$ cat config.mk
export PLATFORM = ihp-sg13g2
export DESIGN_NAME = ball_motion
export DESIGN_NICKNAME = d
export VERILOG_FILES = /design/src/rtl/ball_motion_pkg.sv /design/src/rtl/ball_motion_frame_delay_cnt.sv /design/src/rtl/ball_motion.sv
export SDC_FILE = /design/constraint.sdc
export NUM_CORES = 1
export LEC_CHECK = 0
export BUFFER_PORTS_ARGS = -buffer_cell sg13g2_buf_2
export CORE_ASPECT_RATIO = 1.2
export CORE_MARGIN = 20
export CORE_UTILIZATION = 40
export CTS_CLUSTER_SIZE = 6
export DETAILED_ROUTE_END_ITERATION = 10
export HOLD_SLACK_MARGIN = 0.02
export PLACE_DENSITY_LB_ADDON = 0.25
export SKIP_LAST_GASP = 1
export SLEW_MARGIN = 20
export SYNTH_ARGS = -nofsm -noshare
export SYNTH_HDL_FRONTEND = slang
export SYNTH_HIERARCHICAL = 1
export SYNTH_SLANG_ARGS = --single-unit
$ cat constraint.sdc
create_clock -name clk_i -period 1.8 [get_ports clk_i]
set_input_delay 0.36 -clock clk_i [delete_from_list [all_inputs] [get_ports clk_i]]
set_output_delay 0.36 -clock clk_i [all_outputs]
set_load 0.01 [all_outputs]
$ cat src/rtl/ball_motion_pkg.sv
// ball_motion_pkg: shared types and widths for the pong ball block.
//   ball_state_t : ball controller states (IDLE, SERVE, PLAY, SCORED)
//   X_POS_W/Y_POS_W : screen coordinate widths (640x480 fits in 10 bits)
//   BALL_SPEED_W : width of a per-frame speed magnitude
//   sprite_t     : sprite bundle handed to renderer/collision stage
package ball_motion_pkg;

  localparam int X_POS_W      = 10;
  localparam int Y_POS_W      = 10;
  localparam int BALL_SPEED_W = 3;

  typedef enum logic [1:0] {
    IDLE   = 2'd0,
    SERVE  = 2'd1,
    PLAY   = 2'd2,
    SCORED = 2'd3
  } ball_state_t;

  typedef struct packed {
    logic [X_POS_W-1:0] x_pos;
    logic [Y_POS_W-1:0] y_pos;
    logic [X_POS_W-1:0] right;
    logic [Y_POS_W-1:0] bottom;
  } sprite_t;

endpackage

$ cat src/rtl/ball_motion_frame_delay_cnt.sv
// ball_motion_frame_delay_cnt: counts frame ticks while enabled.
//   clk_i, rst_ni : clock, async active-low reset
//   clr_i         : synchronous clear (held while not waiting for a serve)
//   tick_i        : qualified frame tick to count
//   done_o        : high in the cycle carrying the FRAMES-th tick
module ball_motion_frame_delay_cnt #(
  parameter int FRAMES = 60
) (
  input  logic clk_i,
  input  logic rst_ni,
  input  logic clr_i,
  input  logic tick_i,
  output logic done_o
);

  localparam int CNT_W = $clog2(FRAMES + 1);
  localparam logic [CNT_W-1:0] LAST = CNT_W'(FRAMES - 1);
  localparam logic [CNT_W-1:0] ONE  = CNT_W'(1);

  logic [CNT_W-1:0] cnt_r;

  // Tick counter; saturates at LAST since the owner leaves SERVE on done
  always_ff @(posedge clk_i or negedge rst_ni) begin
    if (!rst_ni) begin
      cnt_r <= {CNT_W{1'b0}};
    end else if (clr_i) begin
      cnt_r <= {CNT_W{1'b0}};
    end else if (tick_i && (cnt_r != LAST)) begin
      cnt_r <= cnt_r + ONE;
    end else begin
      cnt_r <= cnt_r;
    end
  end

  assign done_o = tick_i && (cnt_r == LAST);

endmodule

$ cat src/rtl/ball_motion.sv
// ball_motion: per-frame pong ball physics (wall bounce, paddle reflect,
// scoring). Optional paddle speed-up is enabled by defining BALL_SPEEDUP_EN.
//   clk_i          : pixel clock
//   rst_ni         : async active-low reset
//   frame_tick_i   : 1-cycle pulse per frame
//   serve_i        : start request, honoured only in IDLE
//   coll_left_i    : ball/left-paddle overlap level
//   coll_right_i   : ball/right-paddle overlap level
//   ball_o         : sprite x_pos, y_pos, right, bottom
//   score_left_o   : 1-cycle pulse, left player scored
//   score_right_o  : 1-cycle pulse, right player scored
//   in_play_o      : high while in PLAY
module ball_motion
  import ball_motion_pkg::*;
#(
  parameter int SCREEN_W     = 640,
  parameter int SCREEN_H     = 480,
  parameter int BALL_SIZE    = 8,
  parameter int SPEED_INIT   = 2,
  parameter int SPEED_MAX    = 6,
  parameter int SERVE_FRAMES = 60
) (
  input  logic    clk_i,
  input  logic    rst_ni,
  input  logic    frame_tick_i,
  input  logic    serve_i,
  input  logic    coll_left_i,
  input  logic    coll_right_i,
  output sprite_t ball_o,
  output logic    score_left_o,
  output logic    score_right_o,
  output logic    in_play_o
);

`ifdef BALL_SPEEDUP_EN
  localparam logic SPEEDUP = 1'b1;
`else
  localparam logic SPEEDUP = 1'b0;
`endif

  localparam logic [X_POS_W-1:0]        X_CTR    = X_POS_W'((SCREEN_W - BALL_SIZE) / 2);
  localparam logic [Y_POS_W-1:0]        Y_CTR    = Y_POS_W'((SCREEN_H - BALL_SIZE) / 2);
  localparam logic [X_POS_W-1:0]        X_BALL   = X_POS_W'(BALL_SIZE);
  localparam logic [Y_POS_W-1:0]        Y_BALL   = Y_POS_W'(BALL_SIZE);
  localparam logic signed [X_POS_W:0]   X_LIM    = (X_POS_W + 1)'(SCREEN_W - BALL_SIZE);
  localparam logic signed [Y_POS_W:0]   Y_LIM    = (Y_POS_W + 1)'(SCREEN_H - BALL_SIZE);
  localparam logic signed [Y_POS_W:0]   Y_STEP   = (Y_POS_W + 1)'(SPEED_INIT);
  localparam logic [BALL_SPEED_W-1:0]   SPD_INIT = BALL_SPEED_W'(SPEED_INIT);
  localparam logic [BALL_SPEED_W-1:0]   SPD_MAX  = BALL_SPEED_W'(SPEED_MAX);
  localparam logic [BALL_SPEED_W-1:0]   SPD_ONE  = BALL_SPEED_W'(1);

  ball_state_t               state_r, state_s;
  logic [X_POS_W-1:0]        x_r, x_s, right_r;
  logic [Y_POS_W-1:0]        y_r, y_s, bottom_r;
  logic                      dir_x_r, dir_x_s;   // 1 = moving right
  logic                      dir_y_r, dir_y_s;   // 1 = moving down
  logic [BALL_SPEED_W-1:0]   speed_x_r, speed_x_s;
  logic                      lat_left_r, lat_right_r;
  logic                      appl_l_s, appl_r_s, reflect_s;
  logic                      score_l_r, score_l_s, score_r_r, score_r_s;
  logic                      in_play_r;
  logic signed [X_POS_W:0]   x_step_s, x_wide_s;
  logic signed [Y_POS_W:0]   y_wide_s;
  logic                      serve_done_s, cnt_clr_s, cnt_tick_s;

  assign cnt_clr_s  = (state_r != SERVE);
  assign cnt_tick_s = frame_tick_i && (state_r == SERVE);

  ball_motion_frame_delay_cnt #(
    .FRAMES (SERVE_FRAMES)
  ) u_serve_cnt (
    .clk_i  (clk_i),
    .rst_ni (rst_ni),
    .clr_i  (cnt_clr_s),
    .tick_i (cnt_tick_s),
    .done_o (serve_done_s)
  );

  // Next-state and per-frame kinematics: reflect, step, wall bounce, score
  always_comb begin
    state_s   = state_r;
    x_s       = x_r;
    y_s       = y_r;
    dir_x_s   = dir_x_r;
    dir_y_s   = dir_y_r;
    speed_x_s = speed_x_r;
    score_l_s = 1'b0;
    score_r_s = 1'b0;
    reflect_s = 1'b0;
    // A collision seen in the tick cycle itself still counts
    appl_l_s  = lat_left_r | coll_left_i;
    appl_r_s  = lat_right_r | coll_right_i;
    x_step_s  = {(X_POS_W + 1){1'b0}};
    x_wide_s  = {(X_POS_W + 1){1'b0}};
    y_wide_s  = {(Y_POS_W + 1){1'b0}};
    case (state_r)
      IDLE: begin
        x_s = X_CTR;
        y_s = Y_CTR;
        if (serve_i) state_s = SERVE;
        else         state_s = IDLE;
      end
      SERVE: begin
        x_s = X_CTR;
        y_s = Y_CTR;
        if (serve_done_s) state_s = PLAY;
        else              state_s = SERVE;
      end
      PLAY: begin
        if (frame_tick_i) begin
          // Only a hit against the direction of travel reflects, so a
          // paddle overlapping for several frames flips the ball once.
          if (appl_l_s && !dir_x_r) begin
            dir_x_s   = 1'b1;
            reflect_s = 1'b1;
          end else if (appl_r_s && dir_x_r) begin
            dir_x_s   = 1'b0;
            reflect_s = 1'b1;
          end else begin
            dir_x_s   = dir_x_r;
            reflect_s = 1'b0;
          end
          if (SPEEDUP && reflect_s && (speed_x_r < SPD_MAX)) speed_x_s = speed_x_r + SPD_ONE;
          else                                                speed_x_s = speed_x_r;
          x_step_s = $signed({{(X_POS_W + 1 - BALL_SPEED_W){1'b0}}, speed_x_s});
          if (dir_x_s) x_wide_s = $signed({1'b0, x_r}) + x_step_s;
          else         x_wide_s = $signed({1'b0, x_r}) - x_step_s;
          if (dir_y_r) y_wide_s = $signed({1'b0, y_r}) + Y_STEP;
          else         y_wide_s = $signed({1'b0, y_r}) - Y_STEP;
          // Wall clamp: top is y<=0, bottom is y+BALL_SIZE>=SCREEN_H
          if (y_wide_s[Y_POS_W] || (y_wide_s == {(Y_POS_W + 1){1'b0}})) begin
            y_s     = {Y_POS_W{1'b0}};
            dir_y_s = 1'b1;
          end else if (y_wide_s >= Y_LIM) begin
            y_s     = Y_LIM[Y_POS_W-1:0];
            dir_y_s = 1'b0;
          end else begin
            y_s     = y_wide_s[Y_POS_W-1:0];
            dir_y_s = dir_y_r;
          end
          // Miss: serve next toward the player who lost the point
          if (x_wide_s[X_POS_W]) begin
            score_r_s = 1'b1;
            dir_x_s   = 1'b0;
            x_s       = X_CTR;
            y_s       = Y_CTR;
            speed_x_s = SPD_INIT;
            state_s   = SCORED;
          end else if (x_wide_s > X_LIM) begin
            score_l_s = 1'b1;
            dir_x_s   = 1'b1;
            x_s       = X_CTR;
            y_s       = Y_CTR;
            speed_x_s = SPD_INIT;
            state_s   = SCORED;
          end else begin
            x_s     = x_wide_s[X_POS_W-1:0];
            state_s = PLAY;
          end
        end else begin
          state_s = PLAY;
        end
      end
      SCORED: begin
        x_s     = X_CTR;
        y_s     = Y_CTR;
        state_s = SERVE;
      end
      default: begin
        state_s = IDLE;
      end
    endcase
  end

  // State, ball kinematics and registered outputs
  always_ff @(posedge clk_i or negedge rst_ni) begin
    if (!rst_ni) begin
      state_r   <= IDLE;
      x_r       <= X_CTR;
      y_r       <= Y_CTR;
      right_r   <= X_CTR + X_BALL;
      bottom_r  <= Y_CTR + Y_BALL;
      dir_x_r   <= 1'b1;
      dir_y_r   <= 1'b1;
      speed_x_r <= SPD_INIT;
      score_l_r <= 1'b0;
      score_r_r <= 1'b0;
      in_play_r <= 1'b0;
    end else begin
      state_r   <= state_s;
      x_r       <= x_s;
      y_r       <= y_s;
      right_r   <= x_s + X_BALL;
      bottom_r  <= y_s + Y_BALL;
      dir_x_r   <= dir_x_s;
      dir_y_r   <= dir_y_s;
      speed_x_r <= speed_x_s;
      score_l_r <= score_l_s;
      score_r_r <= score_r_s;
      in_play_r <= (state_s == PLAY);
    end
  end

  // Collision latches: accumulate between ticks, cleared at every tick
  always_ff @(posedge clk_i or negedge rst_ni) begin
    if (!rst_ni) begin
      lat_left_r  <= 1'b0;
      lat_right_r <= 1'b0;
    end else if (frame_tick_i) begin
      lat_left_r  <= 1'b0;
      lat_right_r <= 1'b0;
    end else begin
      lat_left_r  <= lat_left_r | coll_left_i;
      lat_right_r <= lat_right_r | coll_right_i;
    end
  end

  assign ball_o.x_pos   = x_r;
  assign ball_o.y_pos   = y_r;
  assign ball_o.right   = right_r;
  assign ball_o.bottom  = bottom_r;
  assign score_left_o   = score_l_r;
  assign score_right_o  = score_r_r;
  assign in_play_o      = in_play_r;

endmodule

# ---- After elaboration in Yosys (flattened, before gate mapping)
# Index checks and enable logic that the tools add are counted.
# W data, S select, Z words.
dict set report classes {
  n_lt_le_gt_ge 2
  eq_ne 7
  n_addsub 7
  n_reduce_logical 16
  mux 43
  n_bitwise 2
}
# operator n
set ops {}
lappend ops {{$mux W10} 8}
lappend ops {{$mux W11} 6}
lappend ops {{$pmux W10 S2} 2}
lappend ops {{$add A10 B4 Y10 const B} 2}
lappend ops {{$mux W1} 20}
lappend ops {{$mux W6} 2}
lappend ops {{$add A10 B2 Y11 const B} 1}
lappend ops {{$add A10 B3 Y11} 1}
lappend ops {{$ge A11 B10 Y1 const B} 1}
lappend ops {{$gt A11 B11 Y1 const B} 1}
lappend ops {{$logic_not A11 Y1} 1}
lappend ops {{$sub A10 B2 Y11 const B} 1}
lappend ops {{$sub A10 B3 Y11} 1}
lappend ops {{$pmux W2 S4} 1}
lappend ops {{$add A6 B1 Y6 const B} 1}
lappend ops {{$eq A2 B2 Y1 const B} 3}
lappend ops {{$eq A6 B6 Y1 const B} 1}
lappend ops {{$mux W3} 2}
lappend ops {{$ne A6 B6 Y1 const B} 1}
lappend ops {{$reduce_and A3 Y1} 2}
lappend ops {{$reduce_bool A2 Y1} 3}
lappend ops {{$logic_and A1 B1 Y1} 5}
lappend ops {{$mux W2} 2}
lappend ops {{$reduce_or A3 Y1} 1}
lappend ops {{other kinds (7)} 8}
dict set report totals {
  inputBits 6
  regBits 58
  output_inout_bits 43
  word_cells 91
}

# ---- Logic depth before layout (Yosys ltp)
# Gate-level depths: netlist of run 1.
dict set report depth {
  depth_word 15
  ltp_mapped 11
  mapped_depth_nobuf 8
}

# ---- Cells and area by module
# The synthesis of run 1 kept the hierarchy.
# module seq_area_each_um2 cells_each instances area_per_inst_um2
set by_module_without_submodules {}
lappend by_module_without_submodules {ball_motion 2008.5 310 1 4677.2}
lappend by_module_without_submodules {ball_motion_frame_delay_cnt 293.9 33 1 553.4}

# ---- Least setup slack after synthesis of run 1
# No wires, ideal clock.
dict set report synth_path {
  path_type {input to register}
  startpoint {in coll_left_i}
  endpoint {reg bottom_r[9]}
  arrival_time_ps 1779
  path_buffers 1
  setup_slack_ps -103
  stages 9
  setup_time_ps 124
  t_required_ps 1676
  path_cell_list {o21ai_1 -> and2_1 -> buf_8 -> mux2_1 -> xnor2_1 -> a221oi_1 -> a22oi_1 -> nor4_2 -> xor2_1}
}
dict set report synth_via {
  elab_chain_cells 14
}
# item line
set synth_lines {}
lappend synth_lines {{from (decl)} ball_motion.sv:27} ;# input logic coll_left_i,
lappend synth_lines {{$or A1 B1 Y1 *} ball_motion.sv:91} ;# appl_l_s = lat_left_r | coll_left_i;
lappend synth_lines {{$logic_and A1 B1 Y1 *} ball_motion.sv:113} ;# if (appl_l_s && !dir_x_r) begin
lappend synth_lines {{$mux W1 *} ball_motion.sv:113}
lappend synth_lines {{$mux W1 *} ball_motion.sv:110} ;# if (frame_tick_i) begin
lappend synth_lines {{$mux W1 *} ball_motion.sv:96} ;# case (state_r)
lappend synth_lines {{$mux W11 *} ball_motion.sv:126} ;# if (dir_x_s) x_wide_s = $signed({1'b0, x_r}) + x_step_s;
lappend synth_lines {{$mux W11 *} ball_motion.sv:110}
lappend synth_lines {{$mux W11 *} ball_motion.sv:96}
lappend synth_lines {{$gt A11 B11 Y1} ball_motion.sv:149} ;# end else if (x_wide_s > X_LIM) begin
lappend synth_lines {{$mux W10} ball_motion.sv:149}
lappend synth_lines {{$mux W10 *} ball_motion.sv:142} ;# if (x_wide_s[X_POS_W]) begin
lappend synth_lines {{$mux W10 *} ball_motion.sv:110}
lappend synth_lines {{$pmux W10 S2 *} ball_motion.sv:96}
lappend synth_lines {{$add A10 B4 Y10 *} ball_motion.sv:194} ;# bottom_r <= y_s + Y_BALL;
lappend synth_lines {{to (signal assigned)} ball_motion.sv:182} ;# bottom_r <= Y_CTR + Y_BALL;
lappend synth_lines {{to (signal assigned)} ball_motion.sv:194}
lappend synth_lines {{to (decl)} ball_motion.sv:54} ;# logic [Y_POS_W-1:0] y_r, y_s, bottom_r;
# Mark *: on every way between the ends. The rest lies on a longest branch, timed or not. The select of a mux whose other input is x is not followed.
# A chain may end at the register's enable or synchronous reset.

# ---- Worst setup path after layout of run 1
dict set report layout_path {
  startpoint {reg x_r[5]}
  endpoint {reg right_r[9]}
}
dict set report layout_via {
  elab_chain_cells 10
  elab_cells_between_ends 11
  cone_classes {add/sub (3); order compare (1); mux (7)}
}
# item line
set layout_lines {}
lappend layout_lines {{from (decl)} ball_motion.sv:53} ;# logic [X_POS_W-1:0] x_r, x_s, right_r;
lappend layout_lines {{from (signal assigned)} ball_motion.sv:191} ;# x_r <= x_s;
lappend layout_lines {{$sub A10 B3 Y11 or $add A10 B3 Y11 (tied branches)} {ball_motion.sv:127, ball_motion.sv:126}}
lappend layout_lines {{$mux W11 *} ball_motion.sv:126}
lappend layout_lines {{$mux W11 *} ball_motion.sv:110}
lappend layout_lines {{$mux W11 *} ball_motion.sv:96}
lappend layout_lines {{$gt A11 B11 Y1} ball_motion.sv:149}
lappend layout_lines {{$mux W10} ball_motion.sv:149}
lappend layout_lines {{$mux W10 *} ball_motion.sv:142}
lappend layout_lines {{$mux W10 *} ball_motion.sv:110}
lappend layout_lines {{$pmux W10 S2 *} ball_motion.sv:96}
lappend layout_lines {{net x_s[6]} ball_motion.sv:53}
lappend layout_lines {{$add A10 B4 Y10 *} ball_motion.sv:193} ;# right_r <= x_s + X_BALL;
lappend layout_lines {{to (signal assigned)} ball_motion.sv:181} ;# right_r <= X_CTR + X_BALL;
lappend layout_lines {{to (signal assigned)} ball_motion.sv:193}
lappend layout_lines {{to (decl)} ball_motion.sv:53}
# Mark *: on every way through the listed nets, which the timed path passes. The rest lies on a longest branch. The select of a mux whose other input is x is not followed.

==> summary.md, run 1 <==
| Metric | Value |
|---|---|
| Sequential share of the synthesized area | `about 44%` |
| CTS tree | `done` |
| WHS | `0.2999 ns` |
| Fillers | `between 700 and 800` |
| Worst Skew | `~0.0071 ns` |
| Final setup fails | `0` |
| Slowest cell on crit path | `or4_2` |
| ANT nets after route | `0` |
| Routed WL | `between 10 and 15 mm` |
| Clk buf depth | `2` |
| H-Tree Depth | `3` |
| Initial Utilization | `41.52%` |
| WS Path Type | `flop to flop` |
| Commonest non-fill, non-tap cell in the layout | `buf_1` |
| Post-synth cell types | `39` |
| Slew headroom | `90.29%` |
| Area contributors post-synth | `dfrbpq_1 44%, nor2_1 3.9%, xnor2_1 3.9%` |
| Max VDD drop | `between 3 and 4 mV` |
| Io pins | `49` |
| GR peak layer | `Metal2` |
| Maximum number of pins on one net before global-route repair | `9` |
| Placed Area | `roughly 5900 um^2` |
| Layout net count | `roughly 470` |
| Max_cap viols | `0` |
| Total net switching power | `about 0.00035 W` |
| Power share of the sequential group | `72.7%` |
| Status | `finished clean` |
| Vias in the first global route | `2678` |
| WL Metal2 | `roughly 5.9 mm` |
| Worst hold path stage count | `2` |
| Layout cell share with drive strength beyond 1 | `19.70%` |
| Critical path capture point type | `flop` |
| Seq cells post-synth | `47` |
| Startpoint types | `flop` |
| CP Data Required Time | `1.91 ns` |
| Achievable Freq | `approximately 570 MHz` |
| Most frequent cells in the layout | `71 x buf_1, 50 x buf_2, 42 x dfrbpq_1` |
| Grt Metal4 use | `0%` |
| Power per standard cell area | `334.0 nW/um^2` |
| Routed vias | `~2800` |
| Cell mode on critical path | `a221oi_1` |
| Die width | `144.4 um` |
| Synth area leader | `dfrbpq_1` |
| Cts hold-fix bufs | `0` |
| Cells after Synth | `around 340` |
| Internal power | `approximately 0.0017 W` |
| Hpwl dp | `approximately 8.4 mm` |
| Drt pass-1 iters | `4` |
| Final hold viol count | `0` |
| Metal2 Use GR | `~17%` |
| Drt drc | `0` |
| Worst-Skew Late Latency | `~0.23 ns` |
| Remaining global-route overflow | `0` |
| Crit-path cells | `or3_2 -> nor4_2 -> a221oi_1 -> or4_2 -> buf_1 -> a221oi_1 -> a21o_1 -> nand4_1 -> xnor2_1` |
| Worst EP arrival | `about 1.9 ns` |
| HP Class | `primary input to flop` |
| Diodes inserted | `0` |
| Flop2flop setup slack | `about 0.039 ns` |
| Metal3 Use GR | `between 8 and 9%` |
| DR WL Metal3 | `about 4.4 mm` |
| Metal4 WL | `approximately 320 um` |
| Design area | `around 6300 um^2` |
| Register area | `between 2000 and 2500 um^2` |
| Area growth syn-to-layout | `20.29%` |
| Part of the cycle the worst path needs | `between 90% and 100%` |
| Wirelength per Cell | `~23 um` |
| Pwr Total | `~0.0021 W` |
| Combinational Power Share | `under 10%` |
| RSZ-0062 raised after global routing | `yes` |
| Core occupancy in the finished layout | `roughly 50%` |
| DR vias/cell | `approximately 6.0` |
| Pleak | `around 420 nW` |
| DIE AREA | `23860 um^2` |
| Area of the multi-input gates | `roughly 2600 um^2` |
| Slowest cell delay on critical path | `approximately 0.30 ns` |
| Tmin final | `around 1.8 ns` |
| Slew at the pin with the worst max-slew slack | `0.2435 ns` |
| Clock network fraction of total power | `19.6%` |
| Core area | `~13000 um^2` |
| Syn avg cell area | `15.25 um^2` |
| Reg clk slew, reported paths | `around 0.050 ns` |
| Synth warn | `4` |
| Initial antenna violation count | `0` |
| # Taps | `0` |
| Critical path peak fanout | `6` |
| Number of placement rows | `32` |
| First-pass GRT wire length | `16.44 mm` |
| Post-synthesis cell area | `approximately 5200 um^2` |
| Max-fanout violation count | `0` |
| IO buf count | `44` |
| Num CTS Buffers | `9` |
| DRT iter0 DRCs | `130` |
| Max Slew Vio Count | `0` |
| Cells on worst reg2reg path | `9` |
| CTS sink count | `between 40 and 50` |
| All-Layer GR Usage | `6.140%` |
| Synth top area share | `44.02%` |
| Die Y | `between 150 and 200 um` |
| Switch share | `16.73%` |
| GPL Wtd Cong | `a little under 0.5` |
| CTS root buf | `buf_4` |
-- cell usage after synthesis --
library cell  number
a21o_1            10
a21oi_1           18
a21oi_2            1
a221oi_1          11
a22oi_1            9
and2_1            14
and3_1             2
and4_1             2
and4_2             3
buf_1             11
buf_2              1
buf_4              5
buf_8              2
dfrbpq_1          47
inv_1             33
mux2_1             5
mux2_2             1
nand2_1           26
nand2b_1           8
nand3_1           13
nand3b_1           3
nand4_1            9
nor2_1            28
nor2_2             1
nor2b_1            8
nor2b_2            1
nor3_1            11
nor3_2             2
nor4_1             5
nor4_2             1
o21ai_1           19
or2_1              4
or3_1              6
or3_2              3
or4_1              1
or4_2              1
tielo              1
xnor2_1           14
xor2_1             3
-- worst paths after layout --
path / from / end
setup / recovery: x_r[5]$_DFF_PN1_ / right_r[9]$_DFF_PN0_
hold / removal: frame_tick_i / lat_right_r$_DFF_PN0_
setup reg to reg: x_r[5]$_DFF_PN1_ / right_r[9]$_DFF_PN0_
hold reg to reg: lat_right_r$_DFF_PN0_ / lat_right_r$_DFF_PN0_
max in group asynchronous: rst_ni / right_r[4]$_DFF_PN0_
min in group asynchronous: rst_ni / score_left_o$_DFF_PN0_
-- timing repair --
item / in CTS / in global routing
gates resized for setup: 5 / 15
pin swaps: 3 / 10
setup buffers: 5 / 9
setup endpoints to repair: 7 / 18
-- logic make-up after synthesis --
logic type | count (synthesis) | synth area share, %
mux | 6 | 2.116
flops | 47 | 44.02
buf+inv | 52 | 7.423
xor+xnor | 17 | 4.718
compound gates | 68 | 14.04
simple gates | 152 | 27.54
other cells | 1 | 0.1388
-- area by class of cell --
| class | count | area share (%) |
|---|---|---|
| Sequential cell | 47 | 36.74 |
| Clock buffer | 9 | 2.076 |
| Timing Repair Buffer | 125 | 16.75 |
| Inverter | 33 | 2.912 |
| Tie cell | 4 | 0.4614 |
| Clock inverter | 1 | 0.08651 |
| Multi-Input combinational cell | 243 | 40.97 |
-- metrics by stage --
stage / TNS, ns / std cells / setup slack (ns)
after floorplan: -0.4691 / 346 / -0.1032
after global placement: -0.6026 / 438 / -0.1112
after detailed placement: -1.029 / 438 / -0.1515
after CTS: 0 / 453 / 0.004370
after global routing: -0.7435 / 462 / -0.09313
final: 0 / 462 / 0.03874
-- sequential cells by signal, summed over array words and instances (netlist names) --
signal and cells:
bottom_r 9, right_r 9, x_r 7, y_r 7
u_serve_cnt/cnt_r 6, state_r 2, dir_x_r 1, dir_y_r 1
in_play_o 1, lat_left_r 1, lat_right_r 1, score_left_o 1
score_right_o 1
-- metal layers --
metal   up-vias  part of all wire [%]
Metal5        -                     0
Metal4        0                   3.0
Metal3       55                    42
Metal2     1254                    55
Metal1     1458                     -
-- power by group through the flow --
stage               Sequential (W)  Clock (W)  Combinational (W)
finish                     0.00153   0.000413           0.000161
global placement           0.00154          0           0.000147
global route               0.00153   0.000465           0.000179
floorplan                  0.00154          0           0.000116
detailed placement         0.00154          0           0.000155
CTS                        0.00153   0.000427           0.000155
-- critical path: cells and delay by family, from the launching register on --
kind | cells | cell delay (ns)
XOR/XNOR | 1 | 0.13
AND/OR/NAND/NOR | 4 | 0.74
flip-flops | 1 | 0.22
AO/OA/AOI/OAI | 3 | 0.40
buffers and inverters | 1 | 0.15
Note: power is estimated with default switching activity, not from simulation.
==> run 2: changes to the inputs <==
Clock period 1.8 ns to 2 ns, I/O delays scaled along.
==> run 2 against run 1 <==
- sequential share of layout area increased by 2.3 points
- flip-flop and latch count unchanged
- non-clock buffer count decreased by 38
- via count decreased by 3.5%
- clock power decreased by 11%
- setup slack improved by 0.043 ns
- cell count decreased by 8.2%
- clock skew decreased by 0.00060 ns
- global-route usage about the same
- critical path depth increased by 2
- design area decreased by 6.2%
- count of clock-buffer cells in the layout unchanged
- critical endpoint is now right_r[4]$_DFF_PN0_
- highest routed layer is now Metal5
==> summary.md, run 2 (synthesis results as in run 1) <==
| Metric | Value |
|---|---|
| All-Layer GR Usage | `under 10%` |
| Max_cap viols | `0` |
| First-pass GRT wire length | `~16 mm` |
| Crit-path cells | `or3_2 -> nor4_1 -> a221oi_1 -> or4_2 -> buf_2 -> a21oi_2 -> buf_2 -> buf_1 -> and2_1 -> mux2_1 -> xnor2_1` |
| Placed cells | `approximately 400` |
| Final setup fails | `0` |
| Fillers | `slightly above 800` |
| Maximum number of pins on one net before global-route repair | `9` |
| Diodes inserted | `0` |
| Placed Area | `5710 um^2` |
| Initial antenna violation count | `0` |
| Regs by FF count | `bottom_r: 9 flops, right_r: 9 flops` |
| Achievable Freq | `approximately 520 MHz` |
| Slew headroom | `about 90%` |
| Initial Utilization | `41.52%` |
| Slowest cell delay on critical path | `roughly 0.29 ns` |
| Io pins | `between 40 and 50` |
| Area growth syn-to-layout | `12.83%` |
| Final hold viol count | `0` |
| Routed WL | `roughly 10 mm` |
| Slowest cell on crit path | `or4_2` |
| Reg clk slew, reported paths | `around 0.050 ns` |
| WL Metal2 | `5.733 mm` |
| Tmin final | `roughly 1.9 ns` |
| Drt pass-1 iters | `4` |
| Register area | `between 2000 and 2500 um^2` |
| Power per standard cell area | `about 320 nW/um^2` |
| Worst-Skew Late Latency | `between 0.2 and 0.25 ns` |
| Vias in the first global route | `between 2000 and 3000` |
| ANT nets after route | `0` |
| Hpwl dp | `8.197 mm` |
| Max Slew Vio Count | `0` |
| HP Class | `flop to flop` |
| Final std cells w/o fill | `roughly 420` |
| Die width | `about 140 um` |
| DIE AREA | `around 24000 um^2` |
| CTS sink count | `47` |
| Status | `finished clean` |
| Critical path peak fanout | `8` |
| Part of the cycle the worst path needs | `between 90% and 100%` |
| CTS tree | `done` |
| Max layer used | `Metal5` |
| Core area | `12600 um^2` |
| Layout cell share with drive strength beyond 1 | `~17%` |
| Slew at the pin with the worst max-slew slack | `about 0.28 ns` |
| Worst Skew | `0.006484 ns` |
| Max VDD drop | `between 2 and 3 mV` |
| Commonest non-fill, non-tap cell in the layout | `buf_2` |
| Drt drc | `0` |
| Remaining global-route overflow | `0` |
| Metal4 WL | `around 290 um` |
| Most frequent cells in the layout | `50 x buf_2, 47 x dfrbpq_1, 37 x buf_1` |
| Crit path buf inv count | `3` |
| Startpoint types | `flop` |
| GPL Wtd Cong | `just under 0.5` |
| Pleak | `431.9 nW` |
| Setup tns final | `0 ns` |
| Core occupancy in the finished layout | `approximately 47%` |
| Clk buf depth | `2` |
| CTS root buf | `buf_4` |
| Layout net count | `roughly 430` |
| Max-fanout violation count | `0` |
| CP Data Required Time | `around 2.1 ns` |
| Worst EP arrival | `between 2 and 2.5 ns` |
| Area of the multi-input gates | `between 2000 and 3000 um^2` |
| Crit-path leading delay family | `simple AND/OR/NAND/NOR gates` |
| Routed vias | `2671` |
| # Taps | `0` |
| Number of placement rows | `32` |
| WS Path Type | `flop to flop` |
| Design area | `slightly below 6000 um^2` |
| Critical path capture point type | `flop` |
| DR WL Metal3 | `between 4 and 5 mm` |
| Pwr Total | `0.001879 W` |
| Die Y | `~170 um` |
| Wirelength per Cell | `around 24 um` |
| DRT iter0 DRCs | `206` |
| Num CTS Buffers | `9` |
| H-Tree Depth | `3` |
| IO buf count | `44` |
| DR vias/cell | `about 6.3` |
| Cell mode on critical path | `buf_2` |
## run 2: worst reg2reg max path, delay by kind of cell, from the launching register on
kind                      cells  stage delay (ns)
and+or+nand+nor               4             0.75
xor gates and xnor gates      1             0.09
AOI/OAI and AO/OA             2             0.25
muxes                         1             0.11
DFF                           1             0.24
buffers and inverters         3             0.35
## run 2: per-stage QoR
step | hold WS [ns] | setup slack [ns]
after detailed placement | 0.2972 | -0.06594
after CTS | 0.3117 | 0.02869
after floorplan | 0.2781 | 0.05684
after global placement | 0.2930 | -0.04694
final | 0.3102 | 0.08214
after global routing | 0.3336 | -0.06190
## run 2: power breakdown
group	internal (W)	total [W]	switching [W]
clock	0.000167	0.000367	0.000200
combinational	0.0000611	0.000137	0.0000761
sequential	0.00134	0.00138	0.0000336
total	0.00157	0.00188	0.000309
## run 2: repair_timing
item / in CTS / in global routing
hold buffers: 0 / 0
setup buffers: 0 / 7
setup endpoints to repair: 0 / 7
resized for setup: 0 / 1
## run 2: path summary, 6_finish.rpt
check	startpoint	cells after the start	slack [ns]	end
setup / recovery	x_r[3]$_DFF_PN1_	11	0.08	right_r[4]$_DFF_PN0_
hold / removal	lat_left_r$_DFF_PN0_	2	0.31	lat_left_r$_DFF_PN0_
setup reg to reg	x_r[3]$_DFF_PN1_	11	0.08	right_r[4]$_DFF_PN0_
hold reg to reg	lat_left_r$_DFF_PN0_	2	0.31	lat_left_r$_DFF_PN0_
max in group asynchronous	rst_ni	3	1.10	right_r[4]$_DFF_PN0_
min in group asynchronous	rst_ni	1	0.39	u_serve_cnt/cnt_r[1]$_DFFE_PN0P_
## run 2: area by class of cell
cell class,count,area share (%)
multi-input cells,243,42.91
flip-flops and latches,47,39.01
repair buffers,87,12.23
inverters,33,3.043
clock buffers,9,2.213
tie cells,4,0.4919
clock inverters,1,0.09222
## run 2: metal layers
metal | global-route usage (%) | vias to the layer above
Metal5 | 0 | -
Metal4 | 0.02019 | 2
Metal3 | 9.054 | 62
Metal2 | 16.45 | 1220
Metal1 | - | 1387
==> run 3: changes to the inputs <==
Settings changed: ABC_AREA from default to 1.
==> run 3 against run 2 <==
- the run now ends with negative setup slack unresolved
- non-clock buffer count up 120
- register-to-register slack got worse by 0.35 ns
- hold slack lost 0.017 ns
- design area increased by 19%
- maximum frequency down 17%
==> summary.md, run 3 <==
| Metric | Value |
|---|---|
| Post-synth cell types | `34` |
| Sequential share of the synthesized area | `a little under half` |
| All-Layer GR Usage | `about 6.6%` |
| Layout cell share with drive strength beyond 1 | `25.35%` |
| Startpoint types | `primary input` |
| ANT nets after route | `0` |
| Regs by FF count | `bottom_r: 9 flops, right_r: 9 flops` |
| # Taps | `0` |
| WS Path Type | `primary input to flop` |
| Seq cells post-synth | `47` |
| Area growth syn-to-layout | `37.26%` |
| Synth area leader | `dfrbpq_1` |
| Max_cap viols | `0` |
| Diodes inserted | `0` |
| Io pins | `49` |
| Cells after Synth | `360` |
| Cell mode on critical path | `buf_1` |
| First-pass GRT wire length | `17.39 mm` |
| Max Slew Vio Count | `0` |
| Syn avg cell area | `14.19 um^2` |
| HP Class | `flop to flop` |
| Initial Utilization | `approximately two fifths` |
| Routed WL | `about 11 mm` |
| Clk buf depth | `2` |
| Die width | `143.2 um` |
| Pre-CTS setup slack | `-0.5027 ns` |
| CP Data Required Time | `2.12 ns` |
| Flop2flop setup slack | `-0.27 ns` |
| Worst EP arrival | `~2.4 ns` |
| Max-fanout violation count | `0` |
| Crit path from | `coll_right_i` |
| Power per standard cell area | `slightly above 400 nW/um^2` |
| Layout net count | `575` |
| Remaining global-route overflow | `0` |
| H-Tree Depth | `3` |
| Maximum number of pins on one net before global-route repair | `9` |
| Final hold viol count | `0` |
| GPL Wtd Cong | `between 0.4 and 0.5` |
| Max VDD drop | `3.475 mV` |
| Drt pass-1 iters | `4` |
| Violated checks | `negative setup slack` |
| CTS sink count | `47` |
| Tmin final | `approximately 2.3 ns` |
| Slowest cell on crit path | `buf_1` |
| Most frequent cells in the layout | `138 x buf_1, 60 x buf_2, 50 x inv_1` |
| Worst-Skew Late Latency | `0.24 ns` |
| Area contributors post-synth | `dfrbpq_1 45%, nand2_1 7.8%, inv_1 5.4%` |
| Status | `finished, violations left` |
| Vias in the first global route | `2959` |
| DRT iter0 DRCs | `168` |
| Synth warn | `4` |
| Initial antenna violation count | `0` |
| Commonest non-fill, non-tap cell in the layout | `buf_1` |
| Part of the cycle the worst path needs | `115.5%` |
| Most frequent cells after synthesis | `55 x nand2_1, 51 x inv_1, 47 x dfrbpq_1` |
| Drt drc | `0` |
| Origin of the critical flop-to-flop path | `dir_x_r$_DFFE_PN1P_` |
| Final setup fails | `22` |
| Number of placement rows | `32` |
| Critical path capture point type | `flop` |
| Pwr Total | `between 0.002 and 0.003 W` |
| Num CTS Buffers | `9` |
| Pleak | `between 300 and 400 nW` |
| Primary FF master, synth | `dfrbpq_1` |
| Post-synthesis cell area | `a little over 5000 um^2` |
| Critical path peak fanout | `3` |
| DR vias/cell | `a little over 5` |
| RSZ-0062 raised after global routing | `yes` |
| Reg clk slew, reported paths | `roughly 0.050 ns` |
| Final std cells w/o fill | `568` |
| Placed cells | `~500` |
| Slew headroom | `between 90% and 100%` |
| Core area | `roughly 12000 um^2` |
| Achievable Freq | `433.1 MHz` |
| Hpwl dp | `~7.9 mm` |
| Hold_sp | `u_serve_cnt/cnt_r[5]$_DFFE_PN0P_` |
| Synth top area share | `between 40 and 50%` |
| Final setup margin | `-0.3091 ns` |
| Die Y | `roughly 160 um` |
| Worst Skew | `a little under 0.003 ns` |
| Wirelength per Cell | `approximately 19 um` |
| Fillers | `735` |
| CTS tree | `done` |
| DIE AREA | `around 23000 um^2` |
| Slew at the pin with the worst max-slew slack | `around 0.24 ns` |
| Cts hold-fix bufs | `0` |
| IO buf count | `44` |
| Slowest cell delay on critical path | `0.07 ns` |
| Routed vias | `2904` |
| CTS root buf | `buf_4` |
| Most common cell in the netlist | `nand2_1` |
| Setup tns final | `-3.443 ns` |
-- run 3: layout make-up --
cell class	count	area (um^2)	share of cell area (%)
Clock buffer	9	130.6	1.863
Clock inverter	1	5.443	0.07764
Inverter	61	379.2	5.409
Multi-Input combinational cell	239	2388	34.06
Sequential cell	47	2308	32.92
Tie cell	4	29.03	0.4141
Timing Repair Buffer	207	1771	25.26
-- run 3: repair_timing --
item,CTS,global route
setup endpoints to repair,14,33
setup buffers,66,13
gates resized for setup,19,28
pin swaps,10,17
-- run 3: layer usage --
metal | GRT usage [%] | routed length, um | up-vias
Metal1 | - | - | 1565
Metal2 | 17.97 | 6344 | 1286
Metal3 | 9.356 | 4255 | 53
Metal4 | 0.1592 | 287 | 0
Metal5 | 0 | 0 | -
-- run 3: logic make-up after synthesis --
group	Yosys count	synth area share (%)
AO/OA/AOI/OAI	44	8.452
flip-flops	47	45.08
AND/OR/NAND/NOR	163	27.75
XOR/XNOR	32	9.094
other	1	0.1421
buffers and inverters	73	9.485
-- run 3: worst max-delay path: cells and delay by family --
family | cells | cell delay [ns]
buffers and inverters | 32 | 1.97
AO/OA/AOI/OAI | 1 | 0.06
-- run 3: final timing paths --
kind | end | cells past startpoint
worst min-delay path | u_serve_cnt/cnt_r[5]$_DFFE_PN0P_ | 2
min in group asynchronous | state_r[1]$_DFF_PN0_ | 1
max in group asynchronous | bottom_r[2]$_DFFE_PN1P_ | 3
worst max register to register | bottom_r[9]$_DFF_PN0_ | 24
worst min register to register | u_serve_cnt/cnt_r[5]$_DFFE_PN0P_ | 2
worst max-delay path | lat_right_r$_DFF_PN0_ | 33
-- run 3: power breakdown --
part           switching, W  internal, W  total [W]
logic              0.000563     0.000521    0.00108
clock network      0.000201     0.000167   0.000368
registers         0.0000470      0.00138    0.00143
total              0.000811      0.00207    0.00288
-- run 3: stage by stage --
step | cell area (um^2) | hold WS (ns) | utilization (%)
global placement | 6185 | 0.2722 | 49.78
global route | 7011 | 0.2822 | 56.43
CTS | 6875 | 0.2908 | 55.33
floorplan | 5129 | 0.2618 | -
finish | 7011 | 0.2936 | 56.43
detailed placement | 6185 | 0.2786 | 49.78
